This design was run with modified .lib files in place of the original ASAP7 PDK's. Gate delays, capacitances and power were changed (see the excerpt below), so these are not the results of the original ASAP7. The PDK's .lef, .gds and wire RC files are unchanged.

==> src/rtl/ram_arbiter.sv <==
`default_nettype none
// ============================================================================
//  Module      : ram_arbiter
//  Description : Shares the single-port main RAM between the SD loader
//                (write), the CPU data port (read/write) and the CPU
//                instruction port (read). Fixed priority Ldr > Dat > Instr.
//                Data accesses outside the RAM window ([31:29] != 0) finish
//                locally. A watchdog aborts RAM accesses that never finish.
//  Revision    : 1.0 - initial release
// ============================================================================
module ram_arbiter #(
   parameter int unsigned AW      = 32,
   parameter int unsigned DW      = 32,
   parameter int unsigned TIMEOUT = 255
) (
   input  logic          Clock_i,
   input  logic          Reset_i,
   // SD loader
   input  logic          LdrReq_i,
   input  logic [AW-1:0] LdrAdresse_i,
   input  logic [DW-1:0] LdrDaten_i,
   output logic          LdrFertig_o,
   // CPU instruction port
   input  logic          InstrReq_i,
   input  logic [AW-1:0] InstrAdresse_i,
   output logic [DW-1:0] InstrDaten_o,
   output logic          InstrGeladen_o,
   // CPU data port
   input  logic          DatLesen_i,
   input  logic          DatSchreiben_i,
   input  logic [AW-1:0] DatAdresse_i,
   input  logic [DW-1:0] DatRein_i,
   output logic [DW-1:0] DatRaus_o,
   output logic          DatGeladen_o,
   output logic          DatGespeichert_o,
   // RAM side
   output logic          RamLesenAn_o,
   output logic          RamSchreibenAn_o,
   output logic [AW-1:0] RamAdresse_o,
   output logic [DW-1:0] RamDatenRein_o,
   input  logic [DW-1:0] RamDatenRaus_i,
   input  logic          RamDatenBereit_i,
   input  logic          RamDatenGeschrieben_i,
   // Status
   output logic          Busy_o,
   output logic          Fehler_o
);

   typedef enum logic [1:0] {S_IDLE, S_ACCESS, S_DONE} state_t;
   typedef enum logic [1:0] {G_NONE, G_LDR, G_DAT, G_INSTR} grant_t;

   // Watchdog value at which the current ACCESS cycle is the last allowed one
   localparam logic [7:0] c_WD_LIMIT = 8'(TIMEOUT - 1);

   state_t        state_q;
   grant_t        grant_q;
   logic          op_wr_q;
   logic [7:0]    wd_q;
   logic          ldr_fertig_q;
   logic          instr_geladen_q;
   logic          dat_geladen_q;
   logic          dat_gespeichert_q;
   logic          ram_lesen_q;
   logic          ram_schreiben_q;
   logic [AW-1:0] ram_adresse_q;
   logic [DW-1:0] ram_daten_q;
   logic [DW-1:0] instr_daten_q;
   logic [DW-1:0] dat_raus_q;
   logic          fehler_q;

   logic          w_dat_periph;
   logic          w_ram_ack;
   logic          w_wd_expired;
   logic [DW-1:0] w_rdata;

   // Top three address bits select peripherals/framebuffer instead of RAM
   assign w_dat_periph = (DatAdresse_i[AW-1 -: 3] != 3'b000);
   // Only the completion matching the pending operation counts
   assign w_ram_ack    = op_wr_q ? RamDatenGeschrieben_i : RamDatenBereit_i;
   assign w_wd_expired = (wd_q == c_WD_LIMIT);
   // An aborted read hands back zero rather than whatever the bus shows
   assign w_rdata      = w_ram_ack ? RamDatenRaus_i : '0;

   // Arbitration FSM with all outputs registered
   always_ff @(posedge Clock_i or posedge Reset_i) begin
      if (Reset_i) begin
         state_q           <= S_IDLE;
         grant_q           <= G_NONE;
         op_wr_q           <= 1'b0;
         wd_q              <= '0;
         ldr_fertig_q      <= 1'b0;
         instr_geladen_q   <= 1'b0;
         dat_geladen_q     <= 1'b0;
         dat_gespeichert_q <= 1'b0;
         ram_lesen_q       <= 1'b0;
         ram_schreiben_q   <= 1'b0;
         ram_adresse_q     <= '0;
         ram_daten_q       <= '0;
         instr_daten_q     <= '0;
         dat_raus_q        <= '0;
         fehler_q          <= 1'b0;
      end else begin
         // Done pulses last exactly one cycle
         ldr_fertig_q      <= 1'b0;
         instr_geladen_q   <= 1'b0;
         dat_geladen_q     <= 1'b0;
         dat_gespeichert_q <= 1'b0;
         case (state_q)
            S_IDLE: begin
               if (LdrReq_i) begin
                  grant_q         <= G_LDR;
                  op_wr_q         <= 1'b1;
                  ram_adresse_q   <= LdrAdresse_i;
                  ram_daten_q     <= LdrDaten_i;
                  ram_schreiben_q <= 1'b1;
                  state_q         <= S_ACCESS;
               end else if (DatLesen_i || DatSchreiben_i) begin
                  grant_q       <= G_DAT;
                  op_wr_q       <= DatSchreiben_i;
                  ram_adresse_q <= DatAdresse_i;
                  if (DatSchreiben_i) begin
                     ram_daten_q <= DatRein_i;
                  end
                  if (w_dat_periph) begin
                     // Completed locally: pulse in the following cycle
                     state_q <= S_DONE;
                     if (DatSchreiben_i) begin
                        dat_gespeichert_q <= 1'b1;
                     end else begin
                        dat_geladen_q <= 1'b1;
                        dat_raus_q    <= '0;
                     end
                  end else begin
                     ram_schreiben_q <= DatSchreiben_i;
                     ram_lesen_q     <= ~DatSchreiben_i;
                     state_q         <= S_ACCESS;
                  end
               end else if (InstrReq_i) begin
                  grant_q       <= G_INSTR;
                  op_wr_q       <= 1'b0;
                  ram_adresse_q <= InstrAdresse_i;
                  ram_lesen_q   <= 1'b1;
                  state_q       <= S_ACCESS;
               end
            end
            S_ACCESS: begin
               wd_q <= wd_q + 8'd1;
               if (w_ram_ack || w_wd_expired) begin
                  ram_lesen_q     <= 1'b0;
                  ram_schreiben_q <= 1'b0;
                  state_q         <= S_DONE;
                  if (!w_ram_ack) begin
                     fehler_q <= 1'b1;
                  end
                  case (grant_q)
                     G_LDR: ldr_fertig_q <= 1'b1;
                     G_DAT: begin
                        if (op_wr_q) begin
                           dat_gespeichert_q <= 1'b1;
                        end else begin
                           dat_geladen_q <= 1'b1;
                           dat_raus_q    <= w_rdata;
                        end
                     end
                     G_INSTR: begin
                        instr_geladen_q <= 1'b1;
                        instr_daten_q   <= w_rdata;
                     end
                     default: ;
                  endcase
               end
            end
            S_DONE: begin
               grant_q <= G_NONE;
               wd_q    <= '0;
               state_q <= S_IDLE;
            end
            default: state_q <= S_IDLE;
         endcase
      end
   end

   assign LdrFertig_o      = ldr_fertig_q;
   assign InstrGeladen_o   = instr_geladen_q;
   assign InstrDaten_o     = instr_daten_q;
   assign DatGeladen_o     = dat_geladen_q;
   assign DatGespeichert_o = dat_gespeichert_q;
   assign DatRaus_o        = dat_raus_q;
   assign RamLesenAn_o     = ram_lesen_q;
   assign RamSchreibenAn_o = ram_schreiben_q;
   assign RamAdresse_o     = ram_adresse_q;
   assign RamDatenRein_o   = ram_daten_q;
   assign Busy_o           = (state_q != S_IDLE);
   assign Fehler_o         = fehler_q;

endmodule
`default_nettype wire
==> config.mk <==
export PLATFORM = asap7
export DESIGN_NAME = ram_arbiter
export DESIGN_NICKNAME = d
export VERILOG_FILES = /design/src/rtl/ram_arbiter.sv
export SDC_FILE = /design/constraint.sdc
export NUM_CORES = 1
export LEC_CHECK = 0
export ABC_AREA = 0
export BC_NLDM_LIB_FILES = /design/modified/asap7sc7p5t_AO_RVT_FF_nldm_211120.lib /design/modified/asap7sc7p5t_INVBUF_RVT_FF_nldm_220122.lib /design/modified/asap7sc7p5t_OA_RVT_FF_nldm_211120.lib /design/modified/asap7sc7p5t_SIMPLE_RVT_FF_nldm_211120.lib /design/modified/asap7sc7p5t_SEQ_RVT_FF_nldm_220123.lib
export BUFFER_PORTS_ARGS = -buffer_cell BUFx2_ASAP7_75t_R
export CORE_ASPECT_RATIO = 0.8
export CORE_MARGIN = 1
export CORE_UTILIZATION = 38
export CORNER = BC
export DETAILED_ROUTE_END_ITERATION = 10
export SLEW_MARGIN = 0
export SYNTH_ARGS = -nofsm -noshare
export SYNTH_HDL_FRONTEND = slang
export SYNTH_SLANG_ARGS = --single-unit
==> constraint.sdc <==
# times in ps, capacitances in fF
create_clock -name Clock_i -period 395 [get_ports Clock_i]
set_input_delay 79 -clock Clock_i [delete_from_list [all_inputs] [get_ports Clock_i]]
set_output_delay 79 -clock Clock_i [all_outputs]
set_load 0.5 [all_outputs]
==> asap7_excerpts/config.mk <==
# Some lines of asap7/config.mk
# A value set with ?= is a default, which the design's own settings replace.
export DONT_USE_CELLS          = *x1p*_ASAP7* *xp*_ASAP7*
export DONT_USE_CELLS          += SDF* ICG*
export IO_PLACER_H             ?= M4
export IO_PLACER_V             ?= M5
export MIN_ROUTING_LAYER       ?= M2
export MIN_CLK_ROUTING_LAYER   ?= M4
export MAX_ROUTING_LAYER       ?= M7
==> asap7_excerpts/tech.lef <==
# Some lines of asap7/lef/asap7_tech_1x_201209.lef
LAYER M2
  TYPE ROUTING ;
  DIRECTION HORIZONTAL ;
  WIDTH 0.018 ;
  PITCH 0.045 0.036 ;
END M2
LAYER M3
  TYPE ROUTING ;
  DIRECTION VERTICAL ;
  PITCH 0.036 ;
  WIDTH 0.018 ;
END M3
LAYER M4
  TYPE ROUTING ;
  DIRECTION HORIZONTAL ;
  PITCH 0.048 ;
  WIDTH 0.024 ;
END M4
LAYER M5
  TYPE ROUTING ;
  DIRECTION VERTICAL ;
  PITCH 0.048 ;
  WIDTH 0.024 ;
END M5
LAYER M6
  TYPE ROUTING ;
  DIRECTION HORIZONTAL ;
  PITCH 0.064 ;
  WIDTH 0.032 ;
END M6
LAYER M7
  TYPE ROUTING ;
  DIRECTION VERTICAL ;
  PITCH 0.064 ;
  WIDTH 0.032 ;
  TYPE ROUTING ;
  DIRECTION VERTICAL ;
END M7
# Some lines of asap7/lef/asap7sc7p5t_28_R_1x_220121a.lef
SITE asap7sc7p5t
  CLASS CORE ;
  SIZE 0.054 BY 0.270 ;
END asap7sc7p5t
==> asap7_excerpts/setRC.tcl <==
# Some lines of asap7/setRC.tcl
# Resistance in kohm and capacitance in fF, per um of wire. Final timing uses extracted values instead.
set_layer_rc -layer M2 -resistance 4.62311E-02 -capacitance 1.84542E-01
set_layer_rc -layer M3 -resistance 3.63251E-02 -capacitance 1.53955E-01
set_layer_rc -layer M4 -resistance 2.03083E-02 -capacitance 1.89434E-01
set_layer_rc -layer M5 -resistance 1.93005E-02 -capacitance 1.71593E-01
set_layer_rc -layer M6 -resistance 1.18619E-02 -capacitance 1.76146E-01
set_layer_rc -layer M7 -resistance 1.25311E-02 -capacitance 1.47030E-01
set_wire_rc -signal -resistance 3.23151E-02 -capacitance 1.73323E-01
set_wire_rc -clock -resistance 5.13971E-02 -capacitance 1.44549E-01
==> asap7_excerpts/modified/cells.lib <==
/* Modified .lib (not the original ASAP7 values) */
/* Excerpt of the modified library that the flow read. Cells: for some kinds of gate, the type with
   the most total area after synthesis of the first run. Some cells of the worst setup path after
   synthesis of the first run are included. Delay tables are given for some arcs of that path, cut
   to the rows and columns near its slews and loads. Of an arc's conditions, only those that set its
   delay on the path are kept. Further tables are examples, with their first few index points only.
   Units and nominal conditions, the same in each file, are given once. Everything else is left out.
   */
/* /design/modified/asap7sc7p5t_AO_RVT_FF_nldm_211120.lib (modified) */
library (asap7sc7p5t_AO_RVT_FF_nldm_211120) {
  delay_model : table_lookup;
  capacitive_load_unit (1,ff);
  leakage_power_unit : "1pW";
  time_unit : "1ps";
  voltage_unit : "1V";
  nom_voltage : 0.77;
  lu_table_template (delay_template_7x7_x1) {
    variable_1 : input_net_transition;
    variable_2 : total_output_net_capacitance;
  }
  power_lut_template (power_template_7x7_x1) {
    variable_1 : input_transition_time;
    variable_2 : total_output_net_capacitance;
  }
  cell (AO21x1_ASAP7_75t_R) {
    area : 0.08748;
    leakage_power () {
      value : 44.2882;
    }
    pin (Y) {
      direction : output;
      function : "(A1 * A2) + (B)";
      max_capacitance : 46.08;
      timing () {
        related_pin : "B";
        timing_sense : positive_unate;
        timing_type : combinational;
        when : "(!A1 * A2)";
        cell_rise (delay_template_7x7_x1) {
          index_1 ("5, 10, 20");
          index_2 ("0.72, 1.44");
          values ( \
            "5.68865, 6.86274", \
            "6.50749, 7.66612", \
            "7.67432, 8.85693" \
          );
        }
      }
      internal_power () {
        related_pin : "B";
        when : "(!A1 * !A2)";
        rise_power (power_template_7x7_x1) {
          index_1 ("5, 10, 20");
          index_2 ("0.72, 1.44, 2.88");
          values ( \
            "0.144493, 0.151291, 0.157186", \
            "0.137555, 0.143149, 0.14925", \
            "0.133493, 0.138563, 0.145007" \
          );
        }
      }
    }
    pin (A1) {
      direction : input;
      capacitance : 0.570407;
    }
    pin (A2) {
      direction : input;
      capacitance : 0.583439;
    }
    pin (B) {
      direction : input;
      capacitance : 0.583706;
    }
  }
}
/* /design/modified/asap7sc7p5t_INVBUF_RVT_FF_nldm_220122.lib (modified) */
library (asap7sc7p5t_INVBUF_RVT_FF_nldm_211120) {
  lu_table_template (delay_template_7x7_x1) {
    variable_1 : input_net_transition;
    variable_2 : total_output_net_capacitance;
  }
  power_lut_template (power_template_7x7_x1) {
    variable_1 : input_transition_time;
    variable_2 : total_output_net_capacitance;
  }
  cell (BUFx2_ASAP7_75t_R) {
    area : 0.0729;
    leakage_power () {
      value : 43.4893;
    }
    pin (Y) {
      direction : output;
      function : "A";
      max_capacitance : 92.16;
    }
    pin (A) {
      direction : input;
      capacitance : 0.496256;
    }
  }
  cell (BUFx3_ASAP7_75t_R) {
    area : 0.08748;
    pin (Y) {
      direction : output;
      function : "A";
      max_capacitance : 92.16;
      timing () {
        related_pin : "A";
        timing_sense : positive_unate;
        timing_type : combinational;
        cell_fall (delay_template_7x7_x1) {
          index_1 ("5, 10, 20, 40");
          index_2 ("5.76, 11.52");
          values ( \
            "12.2116, 15.7619", \
            "13.4017, 16.9534", \
            "15.685, 19.2462", \
            "19.2612, 22.8924" \
          );
        }
      }
    }
    pin (A) {
      direction : input;
      capacitance : 0.596421;
    }
  }
  cell (INVx1_ASAP7_75t_R) {
    area : 0.04374;
    leakage_power () {
      value : 15.0035;
    }
    pin (Y) {
      direction : output;
      function : "!A";
      max_capacitance : 46.08;
      timing () {
        related_pin : "A";
        timing_sense : negative_unate;
        timing_type : combinational;
        cell_rise (delay_template_7x7_x1) {
          index_1 ("5, 10, 20");
          index_2 ("0.72, 1.44, 2.88");
          values ( \
            "5.14806, 7.10554, 10.9386", \
            "6.61307, 8.77241, 12.5882", \
            "8.68634, 11.5546, 16.0743" \
          );
        }
      }
      internal_power () {
        related_pin : "A";
        rise_power (power_template_7x7_x1) {
          index_1 ("5, 10, 20");
          index_2 ("0.72, 1.44");
          values ( \
            "0.103035, 0.106117", \
            "0.0992053, 0.10106", \
            "0.100543, 0.101268" \
          );
        }
      }
    }
    pin (A) {
      direction : input;
      capacitance : 0.567484;
    }
  }
}
/* /design/modified/asap7sc7p5t_OA_RVT_FF_nldm_211120.lib (modified) */
library (asap7sc7p5t_OA_RVT_FF_nldm_211120) {
  lu_table_template (delay_template_7x7_x1) {
    variable_1 : input_net_transition;
    variable_2 : total_output_net_capacitance;
  }
  cell (OA211x2_ASAP7_75t_R) {
    area : 0.11664;
    leakage_power () {
      value : 45.0467;
    }
    pin (Y) {
      direction : output;
      function : "(A1 * B * C) + (A2 * B * C)";
      max_capacitance : 92.16;
      timing () {
        related_pin : "A1";
        timing_sense : positive_unate;
        timing_type : combinational;
        cell_rise (delay_template_7x7_x1) {
          index_1 ("5, 10");
          index_2 ("1.44, 2.88, 5.76");
          values ( \
            "11.6154, 13.3461, 16.2046", \
            "12.4672, 14.1405, 17.0127" \
          );
        }
      }
    }
    pin (A1) {
      direction : input;
      capacitance : 0.524931;
    }
    pin (A2) {
      direction : input;
      capacitance : 0.553306;
    }
    pin (B) {
      direction : input;
      capacitance : 0.423906;
    }
    pin (C) {
      direction : input;
      capacitance : 0.433843;
    }
  }
}
/* /design/modified/asap7sc7p5t_SIMPLE_RVT_FF_nldm_211120.lib (modified) */
library (asap7sc7p5t_SIMPLE_RVT_FF_nldm_250407) {
  lu_table_template (delay_template_7x7) {
    variable_1 : input_net_transition;
    variable_2 : total_output_net_capacitance;
  }
  cell (AND2x2_ASAP7_75t_R) {
    area : 0.08748;
    pin (Y) {
      direction : output;
      function : "(A * B)";
      max_capacitance : 92.16;
      timing () {
        related_pin : "B";
        timing_sense : positive_unate;
        timing_type : combinational;
        cell_fall (delay_template_7x7) {
          index_1 ("5, 10, 20, 40");
          index_2 ("1.44, 2.88, 5.76");
          values ( \
            "10.0292, 11.6443, 14.395", \
            "11.2115, 12.8267, 15.5799", \
            "13.5141, 15.1183, 17.8836", \
            "16.9773, 18.683, 21.5181" \
          );
        }
      }
    }
    pin (A) {
      direction : input;
      capacitance : 0.367593;
    }
    pin (B) {
      direction : input;
      capacitance : 0.375057;
    }
  }
  cell (AND4x1_ASAP7_75t_R) {
    area : 0.10206;
    cell_leakage_power : 27.9905;
    leakage_power () {
      value : 27.9905;
    }
    pin (Y) {
      direction : output;
      function : "(A * B * C * D)";
      max_capacitance : 46.08;
    }
    pin (A) {
      direction : input;
      capacitance : 0.427434;
    }
    pin (B) {
      direction : input;
      capacitance : 0.399008;
    }
    pin (C) {
      direction : input;
      capacitance : 0.397872;
    }
    pin (D) {
      direction : input;
      capacitance : 0.409536;
    }
  }
  cell (NAND2x1_ASAP7_75t_R) {
    area : 0.08748;
    cell_leakage_power : 44.5439;
    leakage_power () {
      value : 44.5439;
    }
    pin (Y) {
      direction : output;
      function : "(!A) + (!B)";
      max_capacitance : 46.08;
      timing () {
        related_pin : "A";
        timing_sense : negative_unate;
        timing_type : combinational;
        cell_rise (delay_template_7x7) {
          index_1 ("5, 10");
          index_2 ("0.72, 1.44");
          values ( \
            "6.66925, 8.39119", \
            "8.07882, 9.81105" \
          );
        }
      }
    }
    pin (A) {
      direction : input;
      capacitance : 0.981872;
    }
    pin (B) {
      direction : input;
      capacitance : 0.9833;
    }
  }
  cell (NOR2x1_ASAP7_75t_R) {
    area : 0.08748;
    cell_leakage_power : 28.8999;
    leakage_power () {
      value : 28.8999;
    }
    pin (Y) {
      direction : output;
      function : "(!A * !B)";
      max_capacitance : 46.08;
      timing () {
        related_pin : "B";
        timing_sense : negative_unate;
        timing_type : combinational;
        cell_rise (delay_template_7x7) {
          index_1 ("10, 20");
          index_2 ("0.72, 1.44, 2.88");
          values ( \
            "4.77799, 6.12956, 8.6097", \
            "5.92719, 7.73663, 10.6395" \
          );
        }
      }
    }
    pin (A) {
      direction : input;
      capacitance : 0.81708;
    }
    pin (B) {
      direction : input;
      capacitance : 0.828143;
    }
  }
  cell (OR3x1_ASAP7_75t_R) {
    area : 0.08748;
    cell_leakage_power : 25.4823;
    leakage_power () {
      value : 25.4823;
    }
    pin (Y) {
      direction : output;
      function : "(A) + (B) + (C)";
      max_capacitance : 46.08;
    }
    pin (A) {
      direction : input;
      capacitance : 0.424902;
    }
    pin (B) {
      direction : input;
      capacitance : 0.398572;
    }
    pin (C) {
      direction : input;
      capacitance : 0.420074;
    }
  }
  cell (OR4x1_ASAP7_75t_R) {
    area : 0.10206;
    pin (Y) {
      direction : output;
      function : "(A) + (B) + (C) + (D)";
      max_capacitance : 46.08;
      timing () {
        related_pin : "A";
        timing_sense : positive_unate;
        timing_type : combinational;
        cell_fall (delay_template_7x7) {
          index_1 ("5, 10, 20");
          index_2 ("1.44, 2.88");
          values ( \
            "20.8885, 24.8914", \
            "21.7837, 25.7776", \
            "24.0708, 28.0606" \
          );
        }
      }
    }
    pin (A) {
      direction : input;
      capacitance : 0.427005;
    }
    pin (B) {
      direction : input;
      capacitance : 0.398869;
    }
    pin (C) {
      direction : input;
      capacitance : 0.398017;
    }
    pin (D) {
      direction : input;
      capacitance : 0.409788;
    }
  }
  cell (TIEHIx1_ASAP7_75t_R) {
    area : 0.04374;
    cell_leakage_power : 0.518908;
    leakage_power () {
      value : 0.518908;
    }
    pin (H) {
      direction : output;
      function : "1";
    }
  }
  cell (XOR2x2_ASAP7_75t_R) {
    area : 0.16038;
    cell_leakage_power : 108.827;
    leakage_power () {
      value : 108.827;
    }
    pin (Y) {
      direction : output;
      function : "(A * !B) + (!A * B)";
      max_capacitance : 92.16;
      timing () {
        related_pin : "A";
        timing_sense : non_unate;
        timing_type : combinational;
        cell_rise (delay_template_7x7) {
          index_1 ("5, 10, 20");
          index_2 ("1.44, 2.88");
          values ( \
            "15.2561, 16.9635", \
            "16.2252, 17.9353", \
            "17.9106, 19.6221" \
          );
        }
      }
    }
    pin (A) {
      direction : input;
      capacitance : 0.667203;
    }
    pin (B) {
      direction : input;
      capacitance : 0.724766;
    }
  }
}
/* /design/modified/asap7sc7p5t_SEQ_RVT_FF_nldm_220123.lib (modified) */
library (asap7sc7p5t_SEQ_RVT_FF_nldm_220123) {
  lu_table_template (delay_template_7x7) {
    variable_1 : input_net_transition;
    variable_2 : total_output_net_capacitance;
  }
  power_lut_template (passive_power_template_7x1) {
    variable_1 : input_transition_time;
  }
  cell (DFFASRHQNx1_ASAP7_75t_R) {
    area : 0.37908;
    leakage_power () {
      value : 76.2684;
    }
    pin (QN) {
      direction : output;
      function : "IQN";
      max_capacitance : 46.08;
      timing () {
        related_pin : "CLK";
        timing_sense : non_unate;
        timing_type : rising_edge;
        cell_rise (delay_template_7x7) {
          index_1 ("5, 10, 20");
          index_2 ("0.72, 1.44, 2.88");
          values ( \
            "35.8356, 39.2615, 44.9162", \
            "37.3052, 40.741, 46.3984", \
            "39.9318, 43.3679, 49.0249" \
          );
        }
      }
    }
    pin (CLK) {
      direction : input;
      capacitance : 0.402522;
      internal_power () {
        when : "(!D * !RESETN * !SETN * !QN)";
        rise_power (passive_power_template_7x1) {
          index_1 ("5, 10");
          values ( \
            "0.230805, 0.227465" \
          );
        }
      }
    }
    pin (D) {
      direction : input;
      capacitance : 0.498743;
    }
    pin (RESETN) {
      direction : input;
      capacitance : 0.642327;
    }
    pin (SETN) {
      direction : input;
      capacitance : 0.931568;
    }
    ff (IQN,IQNN) {
      clear : "!SETN";
      clocked_on : "CLK";
      next_state : "!D";
      preset : "!RESETN";
    }
  }
}
The following results are with the modified .lib, not the original.
# Word-level counts from Yosys, hierarchy flattened
# Cells that the tools add are included.
dict set report totals {
  regBits 148
  inputBits 200
  out_inout_bits 136
  elab_cells 118
}
dict set report op_classes {
  n_addsub 1
  eq_ne 18
  muxes 62
  bitwise 2
  reduce_logical 20
}
# op n
set op_table {}
lappend op_table {{2-to-1 mux 32 bit} 14}
lappend op_table {{one-hot mux 32 bit (2 select lines)} 1}
lappend op_table {{2-to-1 mux 1 bit} 32}
lappend op_table {{2-to-1 mux 2 bit} 8}
lappend op_table {{one-hot mux 8 bit (2 select lines)} 1}
lappend op_table {{inequality test 2 bit, second input constant} 7}
lappend op_table {{inequality test 3 bit, second input constant} 4}
lappend op_table {{nonzero test 2 bit} 6}
lappend op_table {{AND reduction 3 bit} 3}
lappend op_table {{adder 8 x 1 -> 8 bit, second input constant} 1}
lappend op_table {{equality test 8 bit, second input constant} 1}
lappend op_table {{one-hot mux 1 bit (2 select lines)} 4}
lappend op_table {{one-hot mux 2 bit (2 select lines)} 2}
lappend op_table {{AND reduction 8 bit} 1}
lappend op_table {{equality test 2 bit, second input constant} 3}
lappend op_table {{AND reduction 2 bit} 3}
lappend op_table {{nonzero test 3 bit} 2}
lappend op_table {{AND reduction 5 bit} 1}
lappend op_table {{equality test 2 x 1 -> 1 bit, second input constant} 2}
lappend op_table {{inequality test 4 bit, second input constant} 1}
lappend op_table {{AND reduction 4 bit} 1}
lappend op_table {{zero test 2 bit} 1}
lappend op_table {{logical OR 1 bit} 2}
lappend op_table {{inverter 1 bit} 2}

# Logic depth before layout (Yosys ltp)
# Gate-level depths: netlist of the first run.
dict set report logic_depth {
  word_depth 6
  depth_mapped 7
  ltp_nobuf 5
}

# Least setup slack after synthesis of the first run
# No wires, ideal clock.
dict set report synth_timing {
  kind {input -> register}
  start {input DatSchreiben_i}
  end {register ram_adresse_q[5] (netlist: RamAdresse_o[5])}
  t_arrival_ps 166.8
  path_slack_ps 214.2
  path_stages 7
  path_cell_list {BUFx2 > OR4x1 > AND2x2 > BUFx3 > BUFx3 > NOR2x1 > AO21x1}
}
dict set report synth_via {
  elab_chain_cells 3
}
# item line_no
set synth_lines {}
lappend synth_lines {{start, declared} 30} ;# input logic DatSchreiben_i,
lappend synth_lines {{logical OR 1 bit (*)} 117} ;# end else if (DatLesen_i || DatSchreiben_i) begin
lappend synth_lines {{nonzero test 3 bit (no source line) / 2-to-1 mux 32 bit (equally long branches)} --}
lappend synth_lines {{AND reduction 2 bit (no source line) / 2-to-1 mux 32 bit (equally long branches)} --}
lappend synth_lines {{end signal, assigned} 113} ;# ram_adresse_q <= LdrAdresse_i;
lappend synth_lines {{end signal, assigned} 120} ;# ram_adresse_q <= DatAdresse_i;
lappend synth_lines {{end signal, assigned} 141} ;# ram_adresse_q <= InstrAdresse_i;
lappend synth_lines {{end, declared} 65} ;# logic [AW-1:0] ram_adresse_q;
# Every way passes the cells marked *; elsewhere a longest branch is shown, timed or not.
# A chain may end at the register's enable or synchronous reset.

# Worst setup path after layout of the first run
dict set report layout_timing {
  start {register state_q[0]}
  end {output Busy_o}
}
dict set report layout_via {
  elab_chain_cells 1
}
# item line_no
set layout_lines {}
lappend layout_lines {{start, declared} 55} ;# state_t state_q;
lappend layout_lines {{start signal, assigned} 87} ;# state_q <= S_IDLE;
lappend layout_lines {{start signal, assigned} 116} ;# state_q <= S_ACCESS;
lappend layout_lines {{start signal, assigned} 126} ;# state_q <= S_DONE;
lappend layout_lines {{nonzero test 2 bit} 193} ;# assign Busy_o = (state_q != S_IDLE);
lappend layout_lines {{end, declared} 45} ;# output logic Busy_o,
# No other way between the ends.

# The excerpt's cells in the synthesized netlist of the first run
# cell_type n area_um2
set synth_cell_usage {}
lappend synth_cell_usage {DFFASRHQNx1 148 56.104}
lappend synth_cell_usage {AO21x1 136 11.897}
lappend synth_cell_usage {INVx1 182 7.961}
lappend synth_cell_usage {NOR2x1 71 6.211}
lappend synth_cell_usage {OA211x2 36 4.199}
lappend synth_cell_usage {BUFx2 56 4.082}
lappend synth_cell_usage {AND4x1 36 3.674}
lappend synth_cell_usage {AND2x2 37 3.237}
lappend synth_cell_usage {NAND2x1 37 3.237}
lappend synth_cell_usage {OR3x1 8 0.700}
lappend synth_cell_usage {BUFx3 6 0.525}
lappend synth_cell_usage {OR4x1 5 0.510}
lappend synth_cell_usage {XOR2x2 1 0.160}
lappend synth_cell_usage {TIEHIx1 1 0.044}
lappend synth_cell_usage {{types not in the excerpt (18)} 142 17.234}
lappend synth_cell_usage {{all cells} 902 119.775}

# Cell delays on the worst setup path before layout of the first run
# No wires, ideal clock.
dict set report synth_path_start {
  kind {input -> register}
  input_arrival_ps 79.0
}
# cell_type pins edge_in_out input_transition_ps output_load_fF arc_delay_ps out_arrival_ps
set synth_arcs {}
lappend synth_arcs {BUFx2 A->Y fall->fall 0.0 5.95 13.3 92.3}
lappend synth_arcs {OR4x1 A->Y fall->fall 13.1 1.89 23.8 116.1}
lappend synth_arcs {AND2x2 B->Y fall->fall 13.5 1.59 12.2 128.3}
lappend synth_arcs {BUFx3 A->Y fall->fall 5.5 7.04 13.1 141.4}
lappend synth_arcs {BUFx3 A->Y fall->fall 11.0 8.27 15.2 156.6}
lappend synth_arcs {NOR2x1 B->Y fall->rise 12.4 0.58 4.8 161.3}
lappend synth_arcs {AO21x1 B->Y rise->rise 5.8 0.50 5.5 166.8}
dict set report synth_capture {
  t_arrival_ps 166.8
  required_ps 381.0
  path_slack_ps 214.2
}

The following results are with the modified .lib, not the original.
==> metrics.txt, run 1 <==
status=complete, no violations; first-pass GRT wire length=4791 um; Final nets=1540; DR pass1 iterations=4; largest net degree at the start of global routing=76; r2r worst-path depth=4; setup ws final=144.7 ps; vias per cell=6.689; Peak VDD IR=4.402 mV; sequential share of power=32.6%; Pins Over Slew Limit=0; Hold Fails Final Rpt=0; Slew headroom=49.54%; Cell variety after synth=32; unrepaired setup endpoints after global routing=false; sw power=813.2 uW; # port buffers=335; routed wire length=3117 um; Hold Path Depth=1; grt ovf=0; clk slew on worst S/H paths=9 ps; Gate power share=46.0%; Syn Std Cell Area=119.8 sq um; PostCTS Resize Cnt=0; Sw Share=37.17%; CTS tree=done; Rows=58; Internal=1.375 mW; Placement Setup Slack=152.2 ps; ranking of synthesized cells by area=DFFASRHQNx1 (47%), AO21x1 (9.9%), INVx1 (6.6%), NOR2x1 (5.2%), AO22x2 (3.7%); most instantiated library cell after synthesis=INVx1; Hold-fix buffers, CTS=0; initial DRC count=225; Max-cap violations=0; IO Pins=336; share of layout cells above drive strength 1=38.76%; DP HPWL=2296 um; ANT cells=0; Placed Area=149.1 sq um; synthesized instance count=902; worst-path maximum fanout=18; Die W=21.85 um; CTS H-tree depth=4; Clock Power Share=21.4%; most common flop cell mapped by yosys=DFFASRHQNx1; FILL cells=1775; Mapped Avg Cell Area=0.1328 sq um; critical path startpoint category=flip-flop; share of the synthesized area in the top cell type=46.84%; crit end category=output pin; Hold Path Class=reg2reg; sequential area share after synthesis=46.84%; postcts setup bufs=0; Setup CP Type=reg2out; die extent in y=17.88 um; routed vias=9820; Final Critical Period=250.3 ps; die footprint=390.6 sq um; Initial Util=38.59%; Yosys top cell by area=DFFASRHQNx1; arrival time worst endpoint=171 ps; Worst-Skew Late Latency=43 ps; core box area=310.4 sq um; Synth async-reset ratio=100.0%; CTS buffer count=17; Synth top cells by count=INVx1 (182), DFFASRHQNx1 (148), AO21x1 (136); period utilization=63.36%; Area growth syn-to-layout=28.81%; CP Data Required Time=316 ps; Post-Route Skew=3.326 ps; WL/cell=2.123 um; Post-Layout Inst Area=154.3 sq um; clock root buffer=BUFx4; Slew @ Worst Pin=161.5 ps; final setup TNS=0 ps; antenna-violating nets left=0; number of global-route vias before repair=9013; DRC violations left=0; clock sink total=148; Synth warnings=1; Finish-stage setup viols=0; leakage=34.90 nW; Max Freq=3996 MHz; #FFs+latches synth=148; PwrDens=14180 nW/um^2; RePlAce Congestion=0.5848; GRT Total Usage=9.529%; CTS Buffer Depth=2
==> path summary, 6_finish.rpt <==
path | start | endpoint | slack, ps
max | state_q[0] | Busy_o | 145
min reg2reg | RamDatenRein_o[11] | RamDatenRein_o[11] | 33
max reg2reg | state_q[1] | InstrDaten_o[1] | 157
min | RamDatenRein_o[11] | RamDatenRein_o[11] | 33
min in group asynchronous | Reset_i | RamAdresse_o[3] | 50
max in group asynchronous | Reset_i | DatRaus_o[20] | 253
==> state kept, by name, indices dropped and copies added, names as in the netlist <==
name,flops
RamAdresse_o,32
DatGeladen_o,1
wd_q,8
RamLesenAn_o,1
Fehler_o,1
RamSchreibenAn_o,1
LdrFertig_o,1
DatRaus_o,32
InstrGeladen_o,1
InstrDaten_o,32
RamDatenRein_o,32
grant_q,2
op_wr_q,1
state_q,2
DatGespeichert_o,1
==> critical path, cell delays in order (launching register included) <==
cell and delay (ps):
DFFASRHQNx1 80, AND2x2 26, INVx2 9, BUFx2 11
==> power by group through the flow <==
stage / combinational (mW) / clock, mW / sequential [mW]
5_1_grt: 1.07 / 0.493 / 0.727
2_1_floorplan: 0.743 / 0 / 0.682
6_report: 1.01 / 0.469 / 0.712
4_1_cts: 1.02 / 0.476 / 0.714
3_3_place_gp: 1.01 / 0 / 0.717
3_5_place_dp: 1.01 / 0 / 0.716
==> cell usage in the layout, fill, tap and decap left out, types with 30 or more instances in the layout <==
| cell | Yosys | final |
|---|---|---|
| BUFx2 | 56 | 336 |
| AND4x1 | 36 | 36 |
| OA21x2 | 37 | 37 |
| OA211x2 | 36 | 36 |
| INVx1 | 182 | 181 |
| AO21x1 | 136 | 136 |
| NOR2x1 | 71 | 71 |
| AOI21x1 | 35 | 35 |
| DFFASRHQNx1 | 148 | 148 |
| AO22x2 | 30 | 30 |
| NAND2x1 | 37 | 37 |
| AND2x2 | 37 | 37 |
| TIEHIx1 | 1 | 148 |
==> final cells by class <==
cell class | count | area [sq um] | share of cell area, %
Sequential cell | 148 | 56.10 | 36.36
Multi-Input combinational cell | 500 | 50.01 | 32.41
Timing Repair Buffer | 340 | 24.98 | 16.19
Inverter | 185 | 8.165 | 5.292
Tie cell | 148 | 6.474 | 4.196
Clock buffer | 23 | 4.432 | 2.873
Tap cell | 116 | 3.383 | 2.192
Clock inverter | 8 | 0.7436 | 0.4819
==> metal layers <==
metal	part of all wire, %	routed length, um	vias up	GRT usage (%)
M2	39	1211	5276	21.82
M4	13	406	205	5.863
M1	-	-	3676	-
M3	43	1340	663	16.62
M5	5.1	160	0	3.165
M7	0	0	-	0
M6	0	0	0	0
==> cells by family after synthesis <==
logic type      count (synthesis)  synth area share (%)
compound gates                295                 26.00
xor+xnor                        1                0.1339
buf+inv                       253                 11.37
flops                         148                 46.84
other cells                     1               0.03652
simple gates                  204                 15.62
==> through the flow <==
stage	instances	power [mW]	hold slack [ps]	util, %
after detailed placement	1437	1.731	32.76	48.05
after global placement	1437	1.726	32.38	48.05
final	1468	2.188	32.78	49.71
after global routing	1468	2.291	33.58	49.71
after CTS	1468	2.207	32.93	49.71
after floorplan	1049	1.426	31.83	-
Power figures use the tool's default switching activity.
==> run 2: changes to the inputs <==
- clock period: 395 -> 250 ps (I/O delays scaled with it)
The following results are with the modified .lib, not the original.
==> run 2 against run 1 <==
- largest power group unchanged
- register-to-register slack got worse by 83 ps
- critical endpoint unchanged
- global-route usage barely moved
- cell count rose by 0.95%
- die area did not move
- flip-flop and latch count did not move
- highest routed layer unchanged
- design area rose by 1.5%
- routed wire length barely moved
==> metrics.txt, run 2 (same netlist as run 1, synthesis figures left out) <==
core box area=310.4 sq um (unchanged); FILL cells=1823 (+2.7%); critical path startpoint category=flip-flop; worst r2r src=wd_q[1]; GRT Total Usage=9.563% (+0.034 points); Max-cap violations=0 (unchanged); CP Data Required Time=200 ps (-116 ps); Finish-stage setup viols=0 (unchanged); r2r worst-path depth=4 (unchanged); ANT cells=0 (unchanged); CTS tree=done; Finished Layout Cells=1482 (+0.95%); Final Critical Period=189.7 ps; DR pass1 iterations=5 (+1); worst-path maximum fanout=7 (-11); largest net degree at the start of global routing=49 (-36%); Hold Path Class=in2reg; share of layout cells above drive strength 1=39.39% (+0.63 points); PwrDens=22600 nW/um^2 (+59%); DP HPWL=2373 um (+3.4%); PostCTS Resize Cnt=0 (unchanged); Pins Over Slew Limit=0 (unchanged); Die W=21.85 um (unchanged); final setup TNS=0 ps (unchanged); Max Freq=5273 MHz; CTS H-tree depth=4 (unchanged); Hold-fix buffers, CTS=0 (unchanged); initial DRC count=202 (-10%); grt ovf=0 (unchanged); DRC violations left=0 (unchanged); commonest non-fill, non-tap cells in the layout=BUFx2 (336), INVx1 (181), DFFASRHQNx1 (148), TIEHIx1 (148), AO21x1 (136); WL/cell=2.105 um (-0.85%); first-pass GRT wire length=4814 um (+0.48%); commonest non-fill, non-tap cell in the layout=BUFx2; Slew @ Worst Pin=115.6 ps (-45.91 ps); postcts setup bufs=0 (unchanged); unrepaired setup endpoints after global routing=false; clk slew on worst S/H paths=9 ps (about the same); leakage=35.91 nW (+2.9%); die footprint=390.6 sq um (unchanged); clock sink total=148 (unchanged); die extent in y=17.88 um (unchanged); RePlAce Congestion=0.5940 (+1.6%); crit end category=output pin; Initial Util=38.59% (unchanged); routed wire length=3120 um (about the same); Final nets=1554 (+0.91%); Worst-Skew Late Latency=43 ps (about the same); CTS Buffer Depth=2 (unchanged); antenna-violating nets left=0 (unchanged); arrival time worst endpoint=140 ps (-32 ps); vias per cell=6.562 (-1.9%); Setup CP Type=reg2out; Rows=58 (unchanged); CTS buffer count=17 (unchanged); Peak VDD IR=7.362 mV (+67%); IO Pins=336 (unchanged); register-to-register setup slack=74 ps (-83 ps); Post-Route Skew=3.572 ps (+0.2458 ps); Placed Cells=1451 (+0.97%); # port buffers=335 (unchanged); Hold Fails Final Rpt=0 (unchanged); Crit. Startpoint=state_q[0]; Area growth syn-to-layout=30.71%; Slew headroom=63.89% (+14 points); crit path to=Busy_o; period utilization=75.86%; status=complete, no violations; routed vias=9725 (-0.97%); clock root buffer=BUFx4; number of global-route vias before repair=9057 (+0.49%); RR Endpoint=InstrGeladen_o
run 2: changes by cell type in the layout (fill, tap and decap cells not counted), sizes merged:
cell     before  now
CKINVDC       0    1
BUF         363  375
INV         193  194
run 2: report_power, final:
part | internal [mW] | switching (mW) | total, mW
clock | 0.470 | 0.335 | 0.805
combinational | 0.863 | 0.763 | 1.63
sequential | 0.901 | 0.207 | 1.11
total | 2.23 | 1.30 | 3.54
run 2: per-layer routing:
layer,vias up,part of all wire [%],routed length (um),GRT usage [%]
M5,0,5.3,164,3.299
M2,5136,39,1222,22.27
M3,677,43,1345,16.94
M4,208,12,387,5.051
M1,3704,-,-,-
M7,-,0,0,0
M6,0,0,0,0
run 2: worst min-delay path by stage:
stage	cells past startpoint	start	slack, ps	endpoint
after floorplan	1	RamDatenRein_o[0]	32	RamDatenRein_o[0]
after global placement	1	RamDatenRein_o[1]	33	RamDatenRein_o[1]
after CTS	2	RamDatenRaus_i[31]	9	InstrDaten_o[31]
final	2	RamDatenRaus_i[15]	10	InstrDaten_o[15]
after detailed placement	1	RamDatenRein_o[22]	33	RamDatenRein_o[22]
after global routing	2	RamDatenRaus_i[3]	7	InstrDaten_o[3]
run 2: worst max-delay path: stages (launching register included):
cell and delay, ps:
DFFASRHQNx1 57, AND2x2 20, INVx2 9, BUFx2 11
run 2: layout make-up:
| class | count | area, sq um | area share, % |
|---|---|---|---|
| Tap cell | 116 | 3.383 | 2.161 |
| Sequential cell | 148 | 56.10 | 35.84 |
| Multi-Input combinational cell | 500 | 50.01 | 31.94 |
| Inverter | 185 | 8.165 | 5.215 |
| Clock buffer | 21 | 4.753 | 3.036 |
| Tie cell | 148 | 6.474 | 4.135 |
| Timing Repair Buffer | 354 | 26.55 | 16.96 |
| Clock inverter | 10 | 1.123 | 0.7171 |
run 2: per-stage QoR:
step	util [%]	hold WS, ps	power, mW	setup slack [ps]	instance area [sq um]
finish	50.45	9.610	3.539	60.35	156.6
global route	50.45	7.019	3.703	52.85	156.6
CTS	50.45	8.610	3.573	57.49	156.6
detailed placement	48.55	32.61	2.760	63.67	150.7
global placement	48.55	32.73	2.752	65.31	150.7
floorplan	-	31.83	2.250	94.95	126.2
